===== config.mk =====
export PLATFORM = ihp-sg13g2
export DESIGN_NAME = noc_output_lock
export DESIGN_NICKNAME = d
export VERILOG_FILES = /design/src/rtl/noc_output_lock.sv
export SDC_FILE = /design/constraint.sdc
export NUM_CORES = 1
export LEC_CHECK = 0
export BUFFER_PORTS_ARGS = -buffer_cell sg13g2_buf_4
export CAP_MARGIN = 10
export CORE_MARGIN = 20
export CORE_UTILIZATION = 39
export DETAILED_ROUTE_END_ITERATION = 12
export PLACE_DENSITY = 0.93
export SYNTH_ARGS = -nofsm -noshare
export SYNTH_HDL_FRONTEND = slang
export SYNTH_SLANG_ARGS = --single-unit

===== constraint.sdc =====
create_clock -name clk -period 1.4 [get_ports clk]
set_clock_uncertainty 0.1 [all_clocks]
set_input_delay 0.14 -clock clk [delete_from_list [all_inputs] [get_ports clk]]
set_output_delay 0.14 -clock clk [all_outputs]
set_load 0.1 [all_outputs]

===== src/rtl/noc_output_lock.sv =====
// noc_output_lock
// Output-port controller for one router output. It sits directly behind the
// round-robin arbiter for that output. Its jobs are:
//   - gate the input request vector into the arbiter (no requests without credit
//     or while a packet holds the port);
//   - accept the one-hot grant and move the granted head flit in the same cycle;
//   - hold the granted input (wormhole lock) until that packet's tail flit passes;
//   - keep a credit count toward the downstream buffer and flag excess credits.
//
// Ports
//   clk           in   rising-edge clock
//   reset         in   asynchronous, active-high reset
//   i_valid       in   [0:N-1] per-input flit valid (head of each input FIFO)
//   i_tail        in   [0:N-1] per-input tail marker for the current flit
//   i_data        in   N*FLIT_W packed flit data; input k at [k*FLIT_W +: FLIT_W]
//   o_ack         out  [0:N-1] one-hot pop to the input FIFO whose flit moved
//   o_request     out  [0:N-1] gated request vector to the arbiter
//   i_grant       in   [0:N-1] one-hot combinational grant from the arbiter
//   o_ce          out  arbiter clock enable; pulses when a head flit is accepted
//   o_valid       out  output flit valid
//   o_data        out  output flit data (0 when o_valid=0)
//   o_tail        out  output flit is a tail (0 when o_valid=0)
//   i_credit      in   downstream released one buffer slot
//   o_credit_err  out  sticky: a credit arrived while the count was already full
module noc_output_lock #(
    parameter int N      = 5,
    parameter int FLIT_W = 32,
    parameter int DEPTH  = 4
) (
    input  logic                clk,
    input  logic                reset,
    input  logic [0:N-1]        i_valid,
    input  logic [0:N-1]        i_tail,
    input  logic [N*FLIT_W-1:0] i_data,
    output logic [0:N-1]        o_ack,
    output logic [0:N-1]        o_request,
    input  logic [0:N-1]        i_grant,
    output logic                o_ce,
    output logic                o_valid,
    output logic [FLIT_W-1:0]   o_data,
    output logic                o_tail,
    input  logic                i_credit,
    output logic                o_credit_err
);

    localparam int CW = $clog2(DEPTH + 1);
    localparam logic [CW-1:0] CRED_MAX = CW'(DEPTH);

    localparam logic ST_IDLE   = 1'b0;
    localparam logic ST_LOCKED = 1'b1;

    logic          state_q, state_d;
    logic [0:N-1]  sel_q, sel_d;
    logic [CW-1:0] cred_q, cred_d;
    logic          err_q, err_d;

    // Only the registered count enables a send; a credit arriving this cycle
    // is usable from the next cycle on.
    logic can_send;
    assign can_send = (cred_q != '0);

    logic [0:N-1] req_idle;
    logic         grant_ok;
    assign req_idle = can_send ? i_valid : '0;
    // A usable grant is exactly one bit and only for an input we asked for;
    // anything else moves nothing.
    assign grant_ok = $onehot(i_grant) && ((i_grant & ~req_idle) == '0);

    // Which input drives the output this cycle, and whether a flit moves.
    logic [0:N-1] sel_vec;
    logic         xfer;

    always_comb begin
        o_request = '0;
        o_ce      = 1'b0;
        xfer      = 1'b0;
        sel_vec   = '0;
        // Everything is forced quiet while reset is held, including mid-packet.
        if (!reset) begin
            case (state_q)
                ST_IDLE: begin
                    o_request = req_idle;
                    if (grant_ok) begin
                        xfer    = 1'b1;
                        sel_vec = i_grant;
                        o_ce    = 1'b1;
                    end
                end
                default: begin
                    sel_vec = sel_q;
                    xfer    = (|(i_valid & sel_q)) && can_send;
                end
            endcase
        end
    end

    // One-hot AND-OR data mux.
    logic [FLIT_W-1:0] masked [N];
    logic [FLIT_W-1:0] mux_data;

    for (genvar gi = 0; gi < N; gi++) begin : g_mask
        assign masked[gi] = sel_vec[gi] ? i_data[gi*FLIT_W +: FLIT_W] : '0;
    end

    always_comb begin
        mux_data = '0;
        for (int k = 0; k < N; k++) begin
            mux_data = mux_data | masked[k];
        end
    end

    logic tail_sel;
    assign tail_sel = |(sel_vec & i_tail);

    assign o_valid      = xfer;
    assign o_ack        = xfer ? sel_vec : '0;
    assign o_data       = xfer ? mux_data : '0;
    assign o_tail       = xfer & tail_sel;
    assign o_credit_err = err_q;

    always_comb begin
        state_d = state_q;
        sel_d   = sel_q;
        cred_d  = cred_q;
        err_d   = err_q;

        if (xfer) begin
            if (state_q == ST_IDLE && !tail_sel) begin
                state_d = ST_LOCKED;
                sel_d   = i_grant;
            end else if (state_q == ST_LOCKED && tail_sel) begin
                state_d = ST_IDLE;
                sel_d   = '0;
            end
        end

        // Send and credit together cancel out; an extra credit on a full
        // count is dropped and latched as an error.
        case ({xfer, i_credit})
            2'b10: cred_d = cred_q - 1'b1;
            2'b01: begin
                if (cred_q == CRED_MAX) begin
                    err_d = 1'b1;
                end else begin
                    cred_d = cred_q + 1'b1;
                end
            end
            default: cred_d = cred_q;
        endcase
    end

    always_ff @(posedge clk or posedge reset) begin
        if (reset) begin
            state_q <= ST_IDLE;
            sel_q   <= '0;
            cred_q  <= CRED_MAX;
            err_q   <= 1'b0;
        end else begin
            state_q <= state_d;
            sel_q   <= sel_d;
            cred_q  <= cred_d;
            err_q   <= err_d;
        end
    end

    // The arbiter must only hand out one-hot grants drawn from our requests.
    assert property (@(posedge clk) disable iff (reset)
        ((state_q == ST_IDLE) && (|i_grant)) |-> grant_ok);

endmodule


===== ihp-sg13g2_excerpts/config.mk =====
# Some lines of ihp-sg13g2/config.mk
# The design's config.mk overrides what is set with ?=.
export DONT_USE_CELLS += \
sg13g2_lgcp_1 \
sg13g2_sighold \
sg13g2_slgcp_1 \
sg13g2_dfrbp_2
export IO_PLACER_V ?= Metal2
export IO_PLACER_H ?= Metal3
export MIN_ROUTING_LAYER    ?= Metal2
export MAX_ROUTING_LAYER    ?= Metal5

===== ihp-sg13g2_excerpts/tech.lef =====
# Some lines of ihp-sg13g2/lef/sg13g2_tech.lef
LAYER Metal2
  TYPE ROUTING ;
  DIRECTION VERTICAL ;
  PITCH 0.48 ;
  WIDTH 0.20 ;
END Metal2
LAYER Metal3
  TYPE ROUTING ;
  DIRECTION HORIZONTAL ;
  PITCH 0.42 ;
  WIDTH 0.20 ;
END Metal3
LAYER Metal4
  TYPE ROUTING ;
  DIRECTION VERTICAL ;
  PITCH 0.48 ;
  WIDTH 0.20 ;
END Metal4
LAYER Metal5
  TYPE ROUTING ;
  DIRECTION HORIZONTAL ;
  PITCH 0.42 ;
  WIDTH 0.20 ;
END Metal5
# Some lines of ihp-sg13g2/lef/sg13g2_stdcell.lef
SITE CoreSite
  CLASS CORE ;
  SIZE 0.48 BY 3.78 ;
END CoreSite

===== ihp-sg13g2_excerpts/setRC.tcl =====
# Some lines of ihp-sg13g2/setRC.tcl
# Resistance in kohm and capacitance in pF, per um of wire. Final timing uses extracted values instead.
set_layer_rc -layer Metal2 -resistance 2.53519E-03 -capacitance 1.69121E-04
set_layer_rc -layer Metal3 -resistance 1.54329E-03 -capacitance 1.82832E-04
set_layer_rc -layer Metal4 -resistance 6.31424E-04 -capacitance 1.66454E-04
set_layer_rc -layer Metal5 -resistance 6.84051E-04 -capacitance 8.57431E-05
set_wire_rc -signal -resistance 2.07259E-03 -capacitance 1.73072E-04
set_wire_rc -clock -resistance 2.48603E-03 -capacitance 1.44812E-04

===== ihp-sg13g2_excerpts/cells.lib =====
/* Excerpt of the cell library that the flow read, with its values unchanged. It holds, for a
   selection of cell families, the type with the most total area after synthesis (run 1). Some cells
   of the worst setup path after synthesis (run 1) are included. Delay tables are given for some
   arcs of that path. Where several tables fit an arc's edges, the slowest sets its delay; tables
   that set no delay on this path are left out. Other cells, attributes and tables are omitted. */
/* ihp-sg13g2/lib/sg13g2_stdcell_typ_1p20V_25C.lib */
library (sg13g2_stdcell_typ_1p20V_25C) {
  delay_model : table_lookup;
  capacitive_load_unit (1,pf);
  leakage_power_unit : "1pW";
  time_unit : "1ns";
  voltage_unit : "1V";
  nom_temperature : 25;
  nom_voltage : 1.2;
  operating_conditions (sg13g2_stdcell_typ_1p20V_25C) {
    process : 1;
    temperature : 25;
    voltage : 1.2;
  }
  lu_table_template (TIMING_DELAY_7x7ds1) {
    variable_1 : input_net_transition;
    variable_2 : total_output_net_capacitance;
  }
  cell (sg13g2_a21o_1) {
    area : 12.7008;
    pin (X) {
      direction : "output";
      function : "((A1*A2)+B1)";
      timing () {
        related_pin : "A2";
        timing_sense : positive_unate;
        timing_type : combinational;
        when : "!B1";
        cell_fall (TIMING_DELAY_7x7ds1) {
          index_1 ("0.0186, 0.0966, 0.174, 0.3294, 0.6408, 1.263, 2.5074");
          index_2 ("0.001, 0.0234, 0.039, 0.0648, 0.108, 0.18, 0.3");
          values ( \
            "0.100553, 0.165033, 0.201213, 0.259171, 0.355489, 0.515701, 0.782203", \
            "0.131804, 0.196942, 0.23306, 0.291116, 0.387456, 0.548023, 0.814058", \
            "0.153553, 0.220067, 0.256482, 0.31468, 0.411171, 0.57123, 0.837844", \
            "0.18601, 0.25557, 0.292401, 0.350942, 0.447564, 0.607951, 0.87445", \
            "0.229472, 0.306266, 0.343796, 0.40263, 0.499519, 0.660145, 0.926723", \
            "0.282862, 0.371853, 0.412092, 0.472445, 0.56862, 0.728643, 0.996356", \
            "0.351107, 0.459021, 0.503041, 0.567354, 0.664991, 0.826321, 1.09324" \
          );
        }
      }
    }
    pin (A1) {
      direction : "input";
      capacitance : 0.00271758;
      rise_capacitance : 0.00270998;
      fall_capacitance : 0.00272519;
    }
    pin (A2) {
      direction : "input";
      capacitance : 0.00280734;
      rise_capacitance : 0.00285139;
      fall_capacitance : 0.00276328;
    }
    pin (B1) {
      direction : "input";
      capacitance : 0.00263163;
      rise_capacitance : 0.00269596;
      fall_capacitance : 0.00256731;
    }
  }
  cell (sg13g2_a221oi_1) {
    area : 14.5152;
    cell_leakage_power : 157.856;
    pin (Y) {
      direction : "output";
      function : "!((A1*A2)+(B1*B2)+C1)";
    }
    pin (A1) {
      direction : "input";
      capacitance : 0.00296655;
      rise_capacitance : 0.00294125;
      fall_capacitance : 0.00299185;
    }
    pin (A2) {
      direction : "input";
      capacitance : 0.00300247;
      rise_capacitance : 0.00305076;
      fall_capacitance : 0.00295419;
    }
    pin (B1) {
      direction : "input";
      capacitance : 0.00292453;
      rise_capacitance : 0.00291621;
      fall_capacitance : 0.00293285;
    }
    pin (B2) {
      direction : "input";
      capacitance : 0.00302059;
      rise_capacitance : 0.00308525;
      fall_capacitance : 0.00295594;
    }
    pin (C1) {
      direction : "input";
      capacitance : 0.0028559;
      rise_capacitance : 0.00293337;
      fall_capacitance : 0.00277843;
    }
  }
  cell (sg13g2_and2_1) {
    area : 9.072;
    cell_leakage_power : 137.61;
    pin (X) {
      direction : "output";
      function : "(A*B)";
    }
    pin (A) {
      direction : "input";
      capacitance : 0.00254256;
      rise_capacitance : 0.00254437;
      fall_capacitance : 0.00254074;
    }
    pin (B) {
      direction : "input";
      capacitance : 0.00253612;
      rise_capacitance : 0.0025895;
      fall_capacitance : 0.00248274;
    }
  }
  cell (sg13g2_buf_8) {
    area : 23.5872;
    pin (X) {
      direction : "output";
      function : "A";
      timing () {
        related_pin : "A";
        timing_sense : positive_unate;
        timing_type : combinational;
        cell_rise (TIMING_DELAY_7x7ds1) {
          index_1 ("0.0186, 0.0966, 0.174, 0.3294, 0.6408, 1.263, 2.5074");
          index_2 ("0.001, 0.1872, 0.312, 0.5184, 0.864, 1.44, 2.4");
          values ( \
            "0.0558704, 0.128711, 0.172578, 0.244419, 0.365035, 0.565099, 0.898737", \
            "0.0936785, 0.167695, 0.211413, 0.283443, 0.403843, 0.604508, 0.938082", \
            "0.118276, 0.194256, 0.23788, 0.309986, 0.430223, 0.630608, 0.964049", \
            "0.153844, 0.234287, 0.277558, 0.348997, 0.468887, 0.668695, 1.00243", \
            "0.202884, 0.292883, 0.335451, 0.406911, 0.526009, 0.725633, 1.05896", \
            "0.269509, 0.377137, 0.419155, 0.489546, 0.608051, 0.806617, 1.13888", \
            "0.359444, 0.487487, 0.536873, 0.606497, 0.725066, 0.923544, 1.25452" \
          );
        }
      }
    }
    pin (A) {
      direction : "input";
      capacitance : 0.00856578;
      rise_capacitance : 0.00870885;
      fall_capacitance : 0.00842272;
    }
  }
  cell (sg13g2_dfrbpq_1) {
    area : 48.9888;
    cell_leakage_power : 510.516;
    pin (Q) {
      direction : "output";
      function : "IQ";
    }
    pin (CLK) {
      direction : "input";
      capacitance : 0.00276968;
      rise_capacitance : 0.00296935;
      fall_capacitance : 0.00253673;
    }
    pin (D) {
      direction : "input";
      capacitance : 0.00141962;
      rise_capacitance : 0.00140953;
      fall_capacitance : 0.00142972;
    }
    pin (RESET_B) {
      direction : "input";
      capacitance : 0.00508666;
      rise_capacitance : 0.00509659;
      fall_capacitance : 0.00507838;
    }
    ff (IQ,IQN) {
      clear : "RESET_B'";
      clocked_on : "CLK";
      next_state : "D";
    }
  }
}

Use of the excerpt's cells after synthesis (run 1)
{ "synth_cells_by_type": {"columns": ["lib_cell", "n", "total_area_um2"], "rows": [
  ["dfrbpq_1", 10, 489.9],
  ["a221oi_1", 32, 464.5],
  ["and2_1", 41, 372.0],
  ["buf_8", 6, 141.5],
  ["a21o_1", 6, 76.2],
  ["other types (28)", 172, 1771.3],
  ["total", 267, 3315.4]
]} }

Worst setup path after synthesis (run 1), arc by arc
OpenSTA, ideal clock, no wires.
{ "synth_launch": {"kind": "reg-to-output", "launch_clock_arrival_ns": 0.0000} }
{ "synth_path_arcs": {"columns": ["lib_cell", "arc", "edge_in_out", "input_slew_ns", "load_pF", "arc_delay_ns", "out_arrival_ns"], "rows": [
  ["dfrbpq_1", "CLK to Q", "rise to rise", 0.0000, 0.0235, 0.2128, 0.2128],
  ["nor2_2", "B to Y", "rise to fall", 0.1037, 0.0174, 0.0760, 0.2889],
  ["a21o_1", "A2 to X", "fall to fall", 0.0508, 0.0089, 0.1363, 0.4252],
  ["nor3_1", "A to Y", "fall to rise", 0.0448, 0.0056, 0.1265, 0.5517],
  ["a21o_1", "B1 to X", "rise to rise", 0.1164, 0.0039, 0.1011, 0.6528],
  ["buf_4", "A to X", "rise to rise", 0.0344, 0.0356, 0.1077, 0.7605],
  ["buf_8", "A to X", "rise to rise", 0.0525, 0.0318, 0.0844, 0.8449],
  ["a22oi_1", "B1 to Y", "rise to fall", 0.0307, 0.0030, 0.0518, 0.8966],
  ["a21oi_1", "A2 to Y", "fall to rise", 0.0499, 0.1000, 0.6431, 1.5398]
]} }
{ "synth_path_end": {"arrival_time_ns": 1.5398, "required_time_ns": 1.1600, "path_slack_ns": -0.3798} }

==> results of run 1 <==
## cells by family after synthesis
group	Yosys count	share of synthesized area
AO/OA/AOI/OAI	119	0.406
XOR/XNOR	3	0.0131
buffers and inverters	38	0.133
flip-flops	10	0.148
multiplexers	4	0.0224
AND/OR/NAND/NOR	93	0.278
## synth_stat cells, types with 2 or more instances
library cell / n
inv_1: 11
nand4_1: 3
a21o_1: 6
xnor2_1: 2
nor2_1: 2
nand2_1: 11
buf_4: 10
a21oi_1: 34
dfrbpq_1: 10
nor4_2: 3
nand3_1: 8
buf_8: 6
o21ai_1: 10
a22oi_1: 36
and2_1: 41
and4_1: 2
or2_1: 2
mux2_1: 3
nor2b_1: 8
buf_2: 8
a221oi_1: 32
buf_1: 3
nand3b_1: 3
or3_1: 2
and3_1: 2
nor3_2: 2
## through the flow
step	hold slack (ns)	setup slack, ns	setup TNS [ns]	util
global placement	0.175	-0.0941	-2.77	0.907
detailed placement	0.183	-0.221	-5.99	0.907
floorplan	0.139	-0.0737	-2.15	-
==> results, run 1 <==
- The run ended at clock tree synthesis.
- Routability-driven placement finished with a final weighted congestion of 0.667.
- The netlist area before placement is 3320 sq um.
- Synthesis produced a netlist whose cell count is 267.
- The number of H-tree levels is 1.
- The placed cell area is 7230 sq um.
- The total instance count after detailed placement is 532.
- Of the synthesized area, sequential elements account for 0.148.
- The worst-case clock buffer depth is 2.
- The total I/O pin count is 224.
- Yosys attributes the largest share of cell area to dfrbpq_1, a221oi_1, a22oi_1.
- The fraction of synthesized cell area taken by the top area cell type is 0.148.
- After legalization and detailed placement, the total HPWL measured 17400 um.
- The starting utilization of the core area is 0.416.
- For this run, the leading register cell type out of synthesis is dfrbpq_1.
- The post-cts sizing count is 73.
- The number of nets produced by synthesis is 445.
- The count of buffers added on input and output ports is 223.
- The chip height is 132 um.
- Clock tree synthesis inserted a total of 3 buffers.
- The floorplan has 23 rows.
- The number of sinks driven by the clock tree is 10.
- The first error in the log reads "[ERROR DPL-0033] detailed placement checks failed during check placement".
- For this run, the number of Yosys warnings is 1.
- CTS placed an instance of buf_4 at the clock tree root.
- For this design, the CTS-stage hold fixing added 0 buffers.
- After synthesis the netlist holds a flip-flop and latch count of 10.
- Summed over all instances, the cell type with the most area after synthesis is dfrbpq_1.
- The netlist uses 33 different library cells.
- The average instance in the mapped netlist occupies 12.4 sq um.
- The post-CTS setup buffer count is 10.
- The flow did not finish.
- Measured along the x axis, the die boundary spans 132 um.
==> run 2, diff against run 1 <==
--- a/config.mk
+++ b/config.mk
@@ -8,9 +8,9 @@
 export BUFFER_PORTS_ARGS = -buffer_cell sg13g2_buf_4
 export CAP_MARGIN = 10
 export CORE_MARGIN = 20
-export CORE_UTILIZATION = 39
+export CORE_UTILIZATION = 35
 export DETAILED_ROUTE_END_ITERATION = 12
-export PLACE_DENSITY = 0.93
+export PLACE_DENSITY_LB_ADDON = 0.15
 export SYNTH_ARGS = -nofsm -noshare
 export SYNTH_HDL_FRONTEND = slang
 export SYNTH_SLANG_ARGS = --single-unit
==> results, run 2 <==
- In the finished design, the share of the clock period the worst path needs comes to 1.17.
- The worst-case clock buffer depth came to 2 (unchanged).
- In the routed design, unresolved DRC markers number 0.
- The CTS tree is built.
- In the post-route analysis, the smallest setup slack over all paths is -0.239 ns.
- The number of placement rows is 25 (+8.7%).
- Clock tree synthesis selected as its root buffer the cell buf_4.
- For the pin with the worst max-slew slack, the measured transition is 0.195 ns.
- The number of global-route vias before repair is 3421.
- The max-fanout violation count is 0.
- The total overflow left after global routing is 0.
- The routed via count is 3438.
- The number of pins exceeding their max-slew limit in the final report came to 0.
- In the routed layout, each cell is associated on average with a via count of 6.12.
- The signal on the critical path passes through nor2_2 -> a21oi_2 -> a21o_2 -> buf_8 -> buf_2 -> and2_1 -> a221oi_1 -> a21oi_2 -> buf_8.
- The power density relative to cell area is 513 nW/um^2.
- The sum of negative setup slack is -7.51 ns.
- The fraction of synthesized cell area taken by the top area cell type is 0.148 (unchanged).
- The static leakage power is 189 nW.
- The mean post-synth cell area came to 12.4 sq um (unchanged).
- The slowest stage of the critical path is the dfrbpq_2 cell.
- The post-layout net count is 741.
- For this block, the routed nets add up to 20100 um of wire.
- The layout has 266 filler cells.
- The number of instances in the synthesized netlist came to 267 (unchanged).
- Max-cap violations in this run came to 0.
- Across the whole layout, storage elements account for 497 sq um.
- The checks that failed: setup timing.
- In this run the critical register-to-register path is captured at sel_q[2].
- The Metal2 routing resource usage after global routing is 0.363.
- The HPWL after detailed placement is 15700 um (-9.7%).
- In this run, the number of DRC markers left after iteration 0 of detailed routing was 423.
- The share of layout cells above drive strength 1 is 0.596.
- The warning count from the yosys run is 1 (unchanged).
- The data arrival time of the critical path is 1.40 ns.
- For this run, global-route usage on Metal3 was measured as 0.195.
- The die covers 18900 sq um.
- The CTS buffer count is 3 (unchanged).
- The number of nets produced by synthesis is 445 (unchanged).
- Across every metal layer, demand over resource in global routing totals 0.135.
- After clock tree synthesis, the clock-pin slew on the worst setup and hold paths is 0.04 ns.
- The number of sinks driven by the clock tree came to 10 (unchanged).
- The run finished, with violations left.
- The post-synthesis cell type with the largest combined area is dfrbpq_1.
- The area used by multi-input combinational logic is 2610 sq um.
- The worst hold path belongs to the class input port to flop.
- After global routing, the most crowded layer is Metal2.
- The library cells used most frequently in the layout, excluding fill and tap cells, are buf_4, buf_8, buf_1.
- Leaving out fill and tap cells, the most frequent cell in the layout is buf_4.
- The insertion delay to the later sink of the worst-skew pair is 0.17 ns.
- The number of distinct library cells after synthesis is 33 (unchanged).
- The upper clock frequency limit is 610 MHz.
- The critical path required time is 1.16 ns.
- The register with the most flip-flops is sel_q.
- The worst-path maximum fanout is 8.
- The worst setup path is of the flop to output port kind.
- The timing endpoint of the critical path is o_data[31].
- The worst supply voltage drop on vdd is 0.0121 V.
- The antenna diode instance count is 0.
- In the final layout, the registers with the most flip-flops are sel_q: 5 flops, cred_q: 3 flops.
- The number of detailed-routing iterations run before antenna repair is 5.
- The post-route minimum period is 1.64 ns.
- Setup violations remaining at the end of the flow were counted as 46.
- The commonest cells after synthesis are and2_1, a22oi_1, a21oi_1.
- The wire length per cell after detailed routing is 35.7 um.
- The horizontal die dimension is 137 um (+3.9%).
- The worst setup path is launched from a flop.
- The core footprint is 9160 sq um.
- For this run, global-route usage on Metal4 was measured as 0.00517.
- Ranked by total cell area, the synthesized netlist is headed by dfrbpq_1, a221oi_1, a22oi_1.
- The total I/O pin count is 224 (unchanged).
- The starting utilization of the core area is 0.362 (-0.0541).
- The pin count of the biggest net entering global routing is 9.
- The share of the yosys chip area belonging to registers is 0.148 (unchanged).
- The remaining number of nets flagged by the antenna check after routing is 0.
- The number of H-tree levels came to 1 (unchanged).
- The launch point of the worst path is cred_q[0].
- The number of buffer cells added on primary ports is 223 (unchanged).
- The hold buffer count at cts is 0 (unchanged).
- The top flip-flop cell by instance count after synthesis is dfrbpq_1.
- The kind of end point of the critical path is an output port.
- The stage delay of the slowest cell on the critical path is 0.20 ns.
- The register with the most flip-flops in the layout has 5 of them.
- The netlist area before placement is 3320 sq um (unchanged).
- The worst slack at placement is -0.126 ns (+0.0951 ns).
- The setup slack of the worst register-to-register path is -0.10 ns.
- Yosys instantiated no cell more often than and2_1.
- The flip-flop and latch count after synthesis was 10 (unchanged).
- For this floorplan the total number of well-tap instances is 0.
- The number of hold violations in the final report is 0.
- The chip height was 137 um (+3.9%).
- The startpoint identified for the worst register-to-register timing path is cred_q[0].
- The area added between synthesis and finish is 149%.
- The first global-routing pass estimated 27900 um of wire.
- The final weighted congestion in routability-driven placement is 0.663 (-0.51%).
- The utilization after layout is 0.900.
- Measured in cells, the most critical reg-to-reg path has a length of 9.
- The initial antenna violation count is 0.
- The worst relative slew slack is 0.922.
- Setup repair after global routing could not meet its margin everywhere.
-- run 2: cell counts after synthesis --
Identical to the previous run, type by type.
-- run 2: area by class of cell --
type | count | area share
Clock buffer | 4 | 0.00616
Inverter | 11 | 0.00880
Multi-Input combinational cell | 219 | 0.317
Sequential cell | 10 | 0.0603
Timing Repair Buffer | 318 | 0.608
-- run 2: worst min-delay path by stage --
stage	startpoint	to	depth (start not counted)
2_1_floorplan	i_grant[0]	sel_q[0]	2
3_3_place_gp	o_credit_err	o_credit_err	1
3_5_place_dp	o_credit_err	o_credit_err	1
4_1_cts	i_credit	o_credit_err	3
5_1_grt	i_credit	o_credit_err	3
6_report	i_credit	o_credit_err	3
-- run 2: kinds of logic after synthesis --
family | Yosys count | share of synthesized area
mux | 4 | 0.0224
compound gates | 119 | 0.406
xor+xnor | 3 | 0.0131
flops | 10 | 0.148
buf+inv | 38 | 0.133
simple gates | 93 | 0.278
-- run 2: per-stage QoR --
step           hold slack, ns  total power [mW]  instances  area (sq um)
2_1_floorplan           0.139              2.38        267          3610
3_3_place_gp            0.178              3.27        542          7220
3_5_place_dp            0.179              3.32        542          7220
4_1_cts                0.0703              3.73        552          7770
5_1_grt                 0.102              4.40        562          8240
6_report               0.0949              4.23        562          8240
-- run 2: routing by layer --
metal,vias to the layer above,wire [um]
Metal5,-,20
Metal1,1631,-
Metal2,1598,10700
Metal3,203,8140
Metal4,6,1210
-- run 2: what timing repair did --
action / in CTS / in global routing
setup endpoints to repair: 39 / 44
pin swaps: 33 / 41
setup buffers: 6 / 12
gates resized for setup: 51 / 44
-- run 2: report_power, final --
part           switching, mW  internal, mW
Combinational           1.74          1.69
Clock                 0.0597        0.0865
Sequential            0.0812         0.579
-- run 2: critical path: cells and delay by family (launching register included) --
family	cells	cell delay (ns)
compound gates	4	0.53
buf+inv	3	0.31
flops	1	0.20
simple gates	2	0.18
Note: power is estimated with default switching activity, not from simulation.
==> run 3, diff against run 2 <==
--- a/config.mk
+++ b/config.mk
@@ -7,10 +7,10 @@
 export LEC_CHECK = 0
 export BUFFER_PORTS_ARGS = -buffer_cell sg13g2_buf_4
 export CAP_MARGIN = 10
-export CORE_MARGIN = 20
-export CORE_UTILIZATION = 35
+export CORE_UTILIZATION = 39
 export DETAILED_ROUTE_END_ITERATION = 12
 export PLACE_DENSITY_LB_ADDON = 0.15
+export SKIP_CTS_REPAIR_TIMING = 1
 export SYNTH_ARGS = -nofsm -noshare
 export SYNTH_HDL_FRONTEND = slang
 export SYNTH_SLANG_ARGS = --single-unit
==> results, run 3 (same netlist as run 2, synthesis figures left out) <==
- TritonCTS built the clock tree.
- The worst setup path is launched from a flop.
- The final wirelength came to 22100 um (+9.9%).
- The horizontal die dimension is 127 um (-7.4%).
- The clock share of power is 0.037 (+0.002).
- The via-per-instance ratio is 7.01 (+15%).
- The area added between synthesis and finish is 140%.
- The power density relative to cell area was 506 nW/um^2 (-1.4%).
- The run finished, with violations left.
- The most frequent standard cell in the layout excluding fill and tap cells is buf_4.
- The total instance count after detailed placement came to 541 (-0.18%).
- The number of cells in the finished layout apart from fillers is 553 (-1.6%).
- The flip-flop count of the largest register after layout is 5 (unchanged).
- The part of the cycle the worst path needs is 1.21 (+0.0349).
- The insertion delay to the later sink of the worst-skew pair is 0.17 ns (about the same).
- The final-layout fill cell count was 121 (-55%).
- The utilization after layout is 0.958 (+0.0581).
- The number of buffer cells added on primary ports is 223 (unchanged).
- The count of buffering cells on the critical path with inverters included came to 3 (unchanged).
- The total I/O pin count came to 224 (unchanged).
- The DRC marker count from the first detailed-route iteration is 450 (+6.4%).
- The worst-path maximum fanout was 8 (unchanged).
- The final reports fail on setup timing.
- The sum of negative setup slack is -9.64 ns (-2.12 ns).
- The static leakage power was 166 nW (-12%).
- The core footprint is 8320 sq um (-9.2%).
- The number of sinks driven by the clock tree was 10 (unchanged).
- The final weighted congestion in routability-driven placement came to 0.658 (-0.72%).
- The top cell family by delay on the critical path is compound AO/OA/AOI/OAI gates.
- The die area came to 16200 sq um (-14%).
- The worst relative slew slack came to 0.913 (-0.00983).
- The pin count of the biggest net entering global routing came to 9 (unchanged).
- In the final layout, the registers with the most flip-flops are sel_q: 5 flops, cred_q: 3 flops.
- The initial antenna violation count is 0 (unchanged).
- The remaining routing DRC violations was 0 (unchanged).
- The starting utilization of the core area is 0.399 (+0.0368).
- The upper clock frequency limit is 593 MHz (-2.9%).
- The number of pins exceeding their max-slew limit in the final report was 0 (unchanged).
- The worst-case clock buffer depth is 2 (unchanged).
- The number of global-route vias before repair came to 3303 (-3.4%).
- The wire length of the first global-routing pass is 24200 um (-13%).
- The HPWL after detailed placement is 15300 um (-3.1%).
- Setup repair after global routing could not meet its margin everywhere.
- The category of the most critical setup path is flop to output port.
- The critical path required time is 1.16 ns (about the same).
- The chip height came to 127 um (-7.4%).
- The fraction of power consumed by combinational cells was 0.800 (-0.010).
- The signal on the critical path passes through nor2_2 -> a21oi_2 -> a21o_2 -> buf_8 -> buf_4 -> and2_1 -> a221oi_1 -> a21oi_2 -> buf_8.
- The CTS buffer count is 3 (unchanged).
- The total track usage is 0.138 (+0.00321).
- The data arrival time of the critical path came to 1.45 ns (+0.05 ns).
- The register with the most flip-flops is sel_q.
- The routed via count is 3879 (+13%).
- The clock edge transition at the registers on the reported setup and hold paths is 0.04 ns (about the same).
- The worst hold path belongs to the class input port to flop.
- The switching share of total power is 0.470 (+0.0252).
- The share of layout cells above drive strength 1 is 0.588 (-0.00838).
- The transition time at the pin with the least slew margin is 0.219 ns (+0.0246 ns).
- The worst slack at placement came to -0.143 ns (-0.0168 ns).
- The antenna diode instance count is 0 (unchanged).
- The remaining number of nets flagged by the antenna check after routing is 0 (unchanged).
- The number of violations of the max-capacitance limit is 0 (unchanged).
- The worst supply voltage drop on vdd is 0.0112 V (-7.2%).
- The smallest setup slack after layout was -0.288 ns (-0.0489 ns).
- The wire length per cell after detailed routing came to 39.9 um (+12%).
- The slowest library cell on the worst path is dfrbpq_2.
- The part of the total power dissipated in sequential elements came to 0.163 (+0.007).
- The number of well-tap cells placed is 0 (unchanged).
- The net switching component of the power was 1.89 mW (+0.65%).
- The number of placement rows is 24 (-4.0%).
- The max-fanout violation count was 0 (unchanged).
- The internal power of the cells is 2.14 mW (-9.1%).
- The stage delay of the slowest cell on the critical path came to 0.19 ns (about the same).
- The post-layout instance area is 7970 sq um (-3.4%).
- The placed cell area came to 7240 sq um (+0.30%).
- In the layout the commonest cells are buf_4, buf_8, buf_1.
- The buffer type at the clock tree root is buf_4.
- The number of detailed-routing iterations run before antenna repair is 4 (-1).
- The final-report setup violation count is 50 (+8.7%).
- The number of hold violations in the final report came to 0 (unchanged).
- The post-route minimum period is 1.69 ns (+0.0489 ns).
- The post-layout net count came to 732 (-1.2%).
- The kind of end point of the critical path is an output port.
- The leftover overflow at the end of global routing is 0 (unchanged).
- The number of H-tree levels is 1 (unchanged).
run 3: changes by cell type in the layout (fill, tap and decap cells not counted), sizes merged:
cell	delta
buf	-9
run 3: worst min-delay path, stage by stage:
cell      delay (ns)
buf_4           0.08
nand4_1         0.05
nand2b_1        0.05
run 3: power by group through the flow:
stage,registers [mW],logic [mW],clock network [mW]
floorplan,0.687,1.69,0
global placement,0.644,2.64,0
detailed placement,0.647,2.70,0
CTS,0.643,2.71,0.144
global route,0.669,3.34,0.162
finish,0.656,3.23,0.149
run 3: cell type report:
type / instances / area [sq um] / area share
Timing Repair Buffer: 309 / 4750 / 0.596
Sequential cell: 10 / 495 / 0.0622
Clock buffer: 4 / 50.8 / 0.00638
Multi-Input combinational cell: 219 / 2610 / 0.327
Inverter: 11 / 59.9 / 0.00752
run 3: final timing paths:
path | startpoint | slack (ns) | end | cells after the start
min in group asynchronous | reset | 0.18 | cred_q[1] | 2
worst min register to register | o_credit_err | 0.21 | o_credit_err | 1
worst min-delay path | i_credit | 0.09 | o_credit_err | 3
worst max-delay path | cred_q[1] | -0.29 | o_data[14] | 9
worst max register to register | cred_q[1] | -0.11 | sel_q[4] | 8
max in group asynchronous | reset | 0.78 | state_q | 3
run 3: metal layers:
metal / vias up / wire, um / global-route usage
Metal5: - / 39 / 0
Metal4: 8 / 2660 / 0.00564
Metal3: 389 / 8980 / 0.217
Metal2: 1866 / 10400 / 0.346
Metal1: 1616 / - / -
run 3: through the flow:
step,total power [mW],hold slack (ns)
4_1_cts,3.49,0.0817
5_1_grt,4.17,0.0943
3_5_place_dp,3.35,0.190
2_1_floorplan,2.38,0.139
3_3_place_gp,3.29,0.176
6_report,4.03,0.0897
==> run 4, diff against run 3 <==
--- a/config.mk
+++ b/config.mk
@@ -5,9 +5,10 @@
 export SDC_FILE = /design/constraint.sdc
 export NUM_CORES = 1
 export LEC_CHECK = 0
+export ABC_AREA = 1
 export BUFFER_PORTS_ARGS = -buffer_cell sg13g2_buf_4
 export CAP_MARGIN = 10
-export CORE_UTILIZATION = 39
+export CORE_UTILIZATION = 38
 export DETAILED_ROUTE_END_ITERATION = 12
 export PLACE_DENSITY_LB_ADDON = 0.15
 export SKIP_CTS_REPAIR_TIMING = 1
==> results, run 4 <==
- The top flip-flop cell by instance count after synthesis is dfrbpq_1.
- The flip-flop and latch count after synthesis is 10 (unchanged).
- By area the synthesized netlist is led by nand2_1, dfrbpq_1, a221oi_1.
- The worst slack at placement is -0.408 ns (-0.265 ns).
- The final weighted congestion in routability-driven placement is 0.682 (+3.6%).
- The pin count of the biggest net entering global routing is 9.
- The buffer type at the clock tree root is buf_4.
- The netlist area before placement is 3260 sq um (-1.9%).
- The number of distinct library cells after synthesis is 22 (-33%).
- The CTS buffer count is 3 (unchanged).
- The total I/O pin count is 224 (unchanged).
- The chip height was 128 um (+0.26%).
- The total instance count after detailed placement is 626 (+16%).
- The starting utilization of the core area came to 0.389 (-0.00946).
- After the last repair the worst path ends at a top-level output.
- In the global-route stage, repair_timing last flagged the worst endpoint as o_data[29].
- The initial antenna violation count is 0.
- The number of buffer cells added on primary ports is 223 (unchanged).
- The fraction of synthesized cell area taken by the top area cell type is 0.290 (+0.142).
- The worst-case clock buffer depth is 2 (unchanged).
- The mean post-synth cell area is 9.77 sq um (-21%).
- In the post-synthesis netlist, the cell with the most instances is nand2_1.
- The number of placement rows is 24 (unchanged).
- The first error in the log reads "[ERROR DPL-0033] detailed placement checks failed during check placement".
- The number of instances in the synthesized netlist is 333 (+25%).
- The last stage reached is global routing.
- In the synthesized netlist, the cells that appear most often are nand2_1, nand3_1, nor2_1.
- Summed over all instances, the cell type with the most area after synthesis is nand2_1.
- The flow did not finish.
- The horizontal die dimension is 128 um (+0.26%).
- The warning count from the yosys run was 1 (unchanged).
- The number of H-tree levels is 1 (unchanged).
- The share of the yosys chip area belonging to registers is 0.151 (+0.00274).
- The number of sinks driven by the clock tree is 10 (unchanged).
- The HPWL after detailed placement was 16000 um (+4.7%).
- The number of nets produced by synthesis is 511 (+15%).
-- run 4: cell types whose count changed after synthesis, sizes merged, moves of 8 or more --
cell	before	now
a21oi	35	10
and2	41	0
a22oi	36	0
nand3	8	43
nand2	11	138
buf	27	19
nor2	3	39
-- run 4: kinds of logic after synthesis --
logic type / after synthesis / share of synthesized area
buffers and inverters: 37 / 0.0753
XOR/XNOR: 3 / 0.0134
AND/OR/NAND/NOR: 237 / 0.577
flip-flops: 10 / 0.151
AO/OA/AOI/OAI: 46 / 0.183
-- run 4: metrics by stage --
step	TNS, ns	cell area, sq um
CTS	-23.69	7420
detailed placement	-14.84	7370
global placement	-11.18	7370
floorplan	-51.30	3500
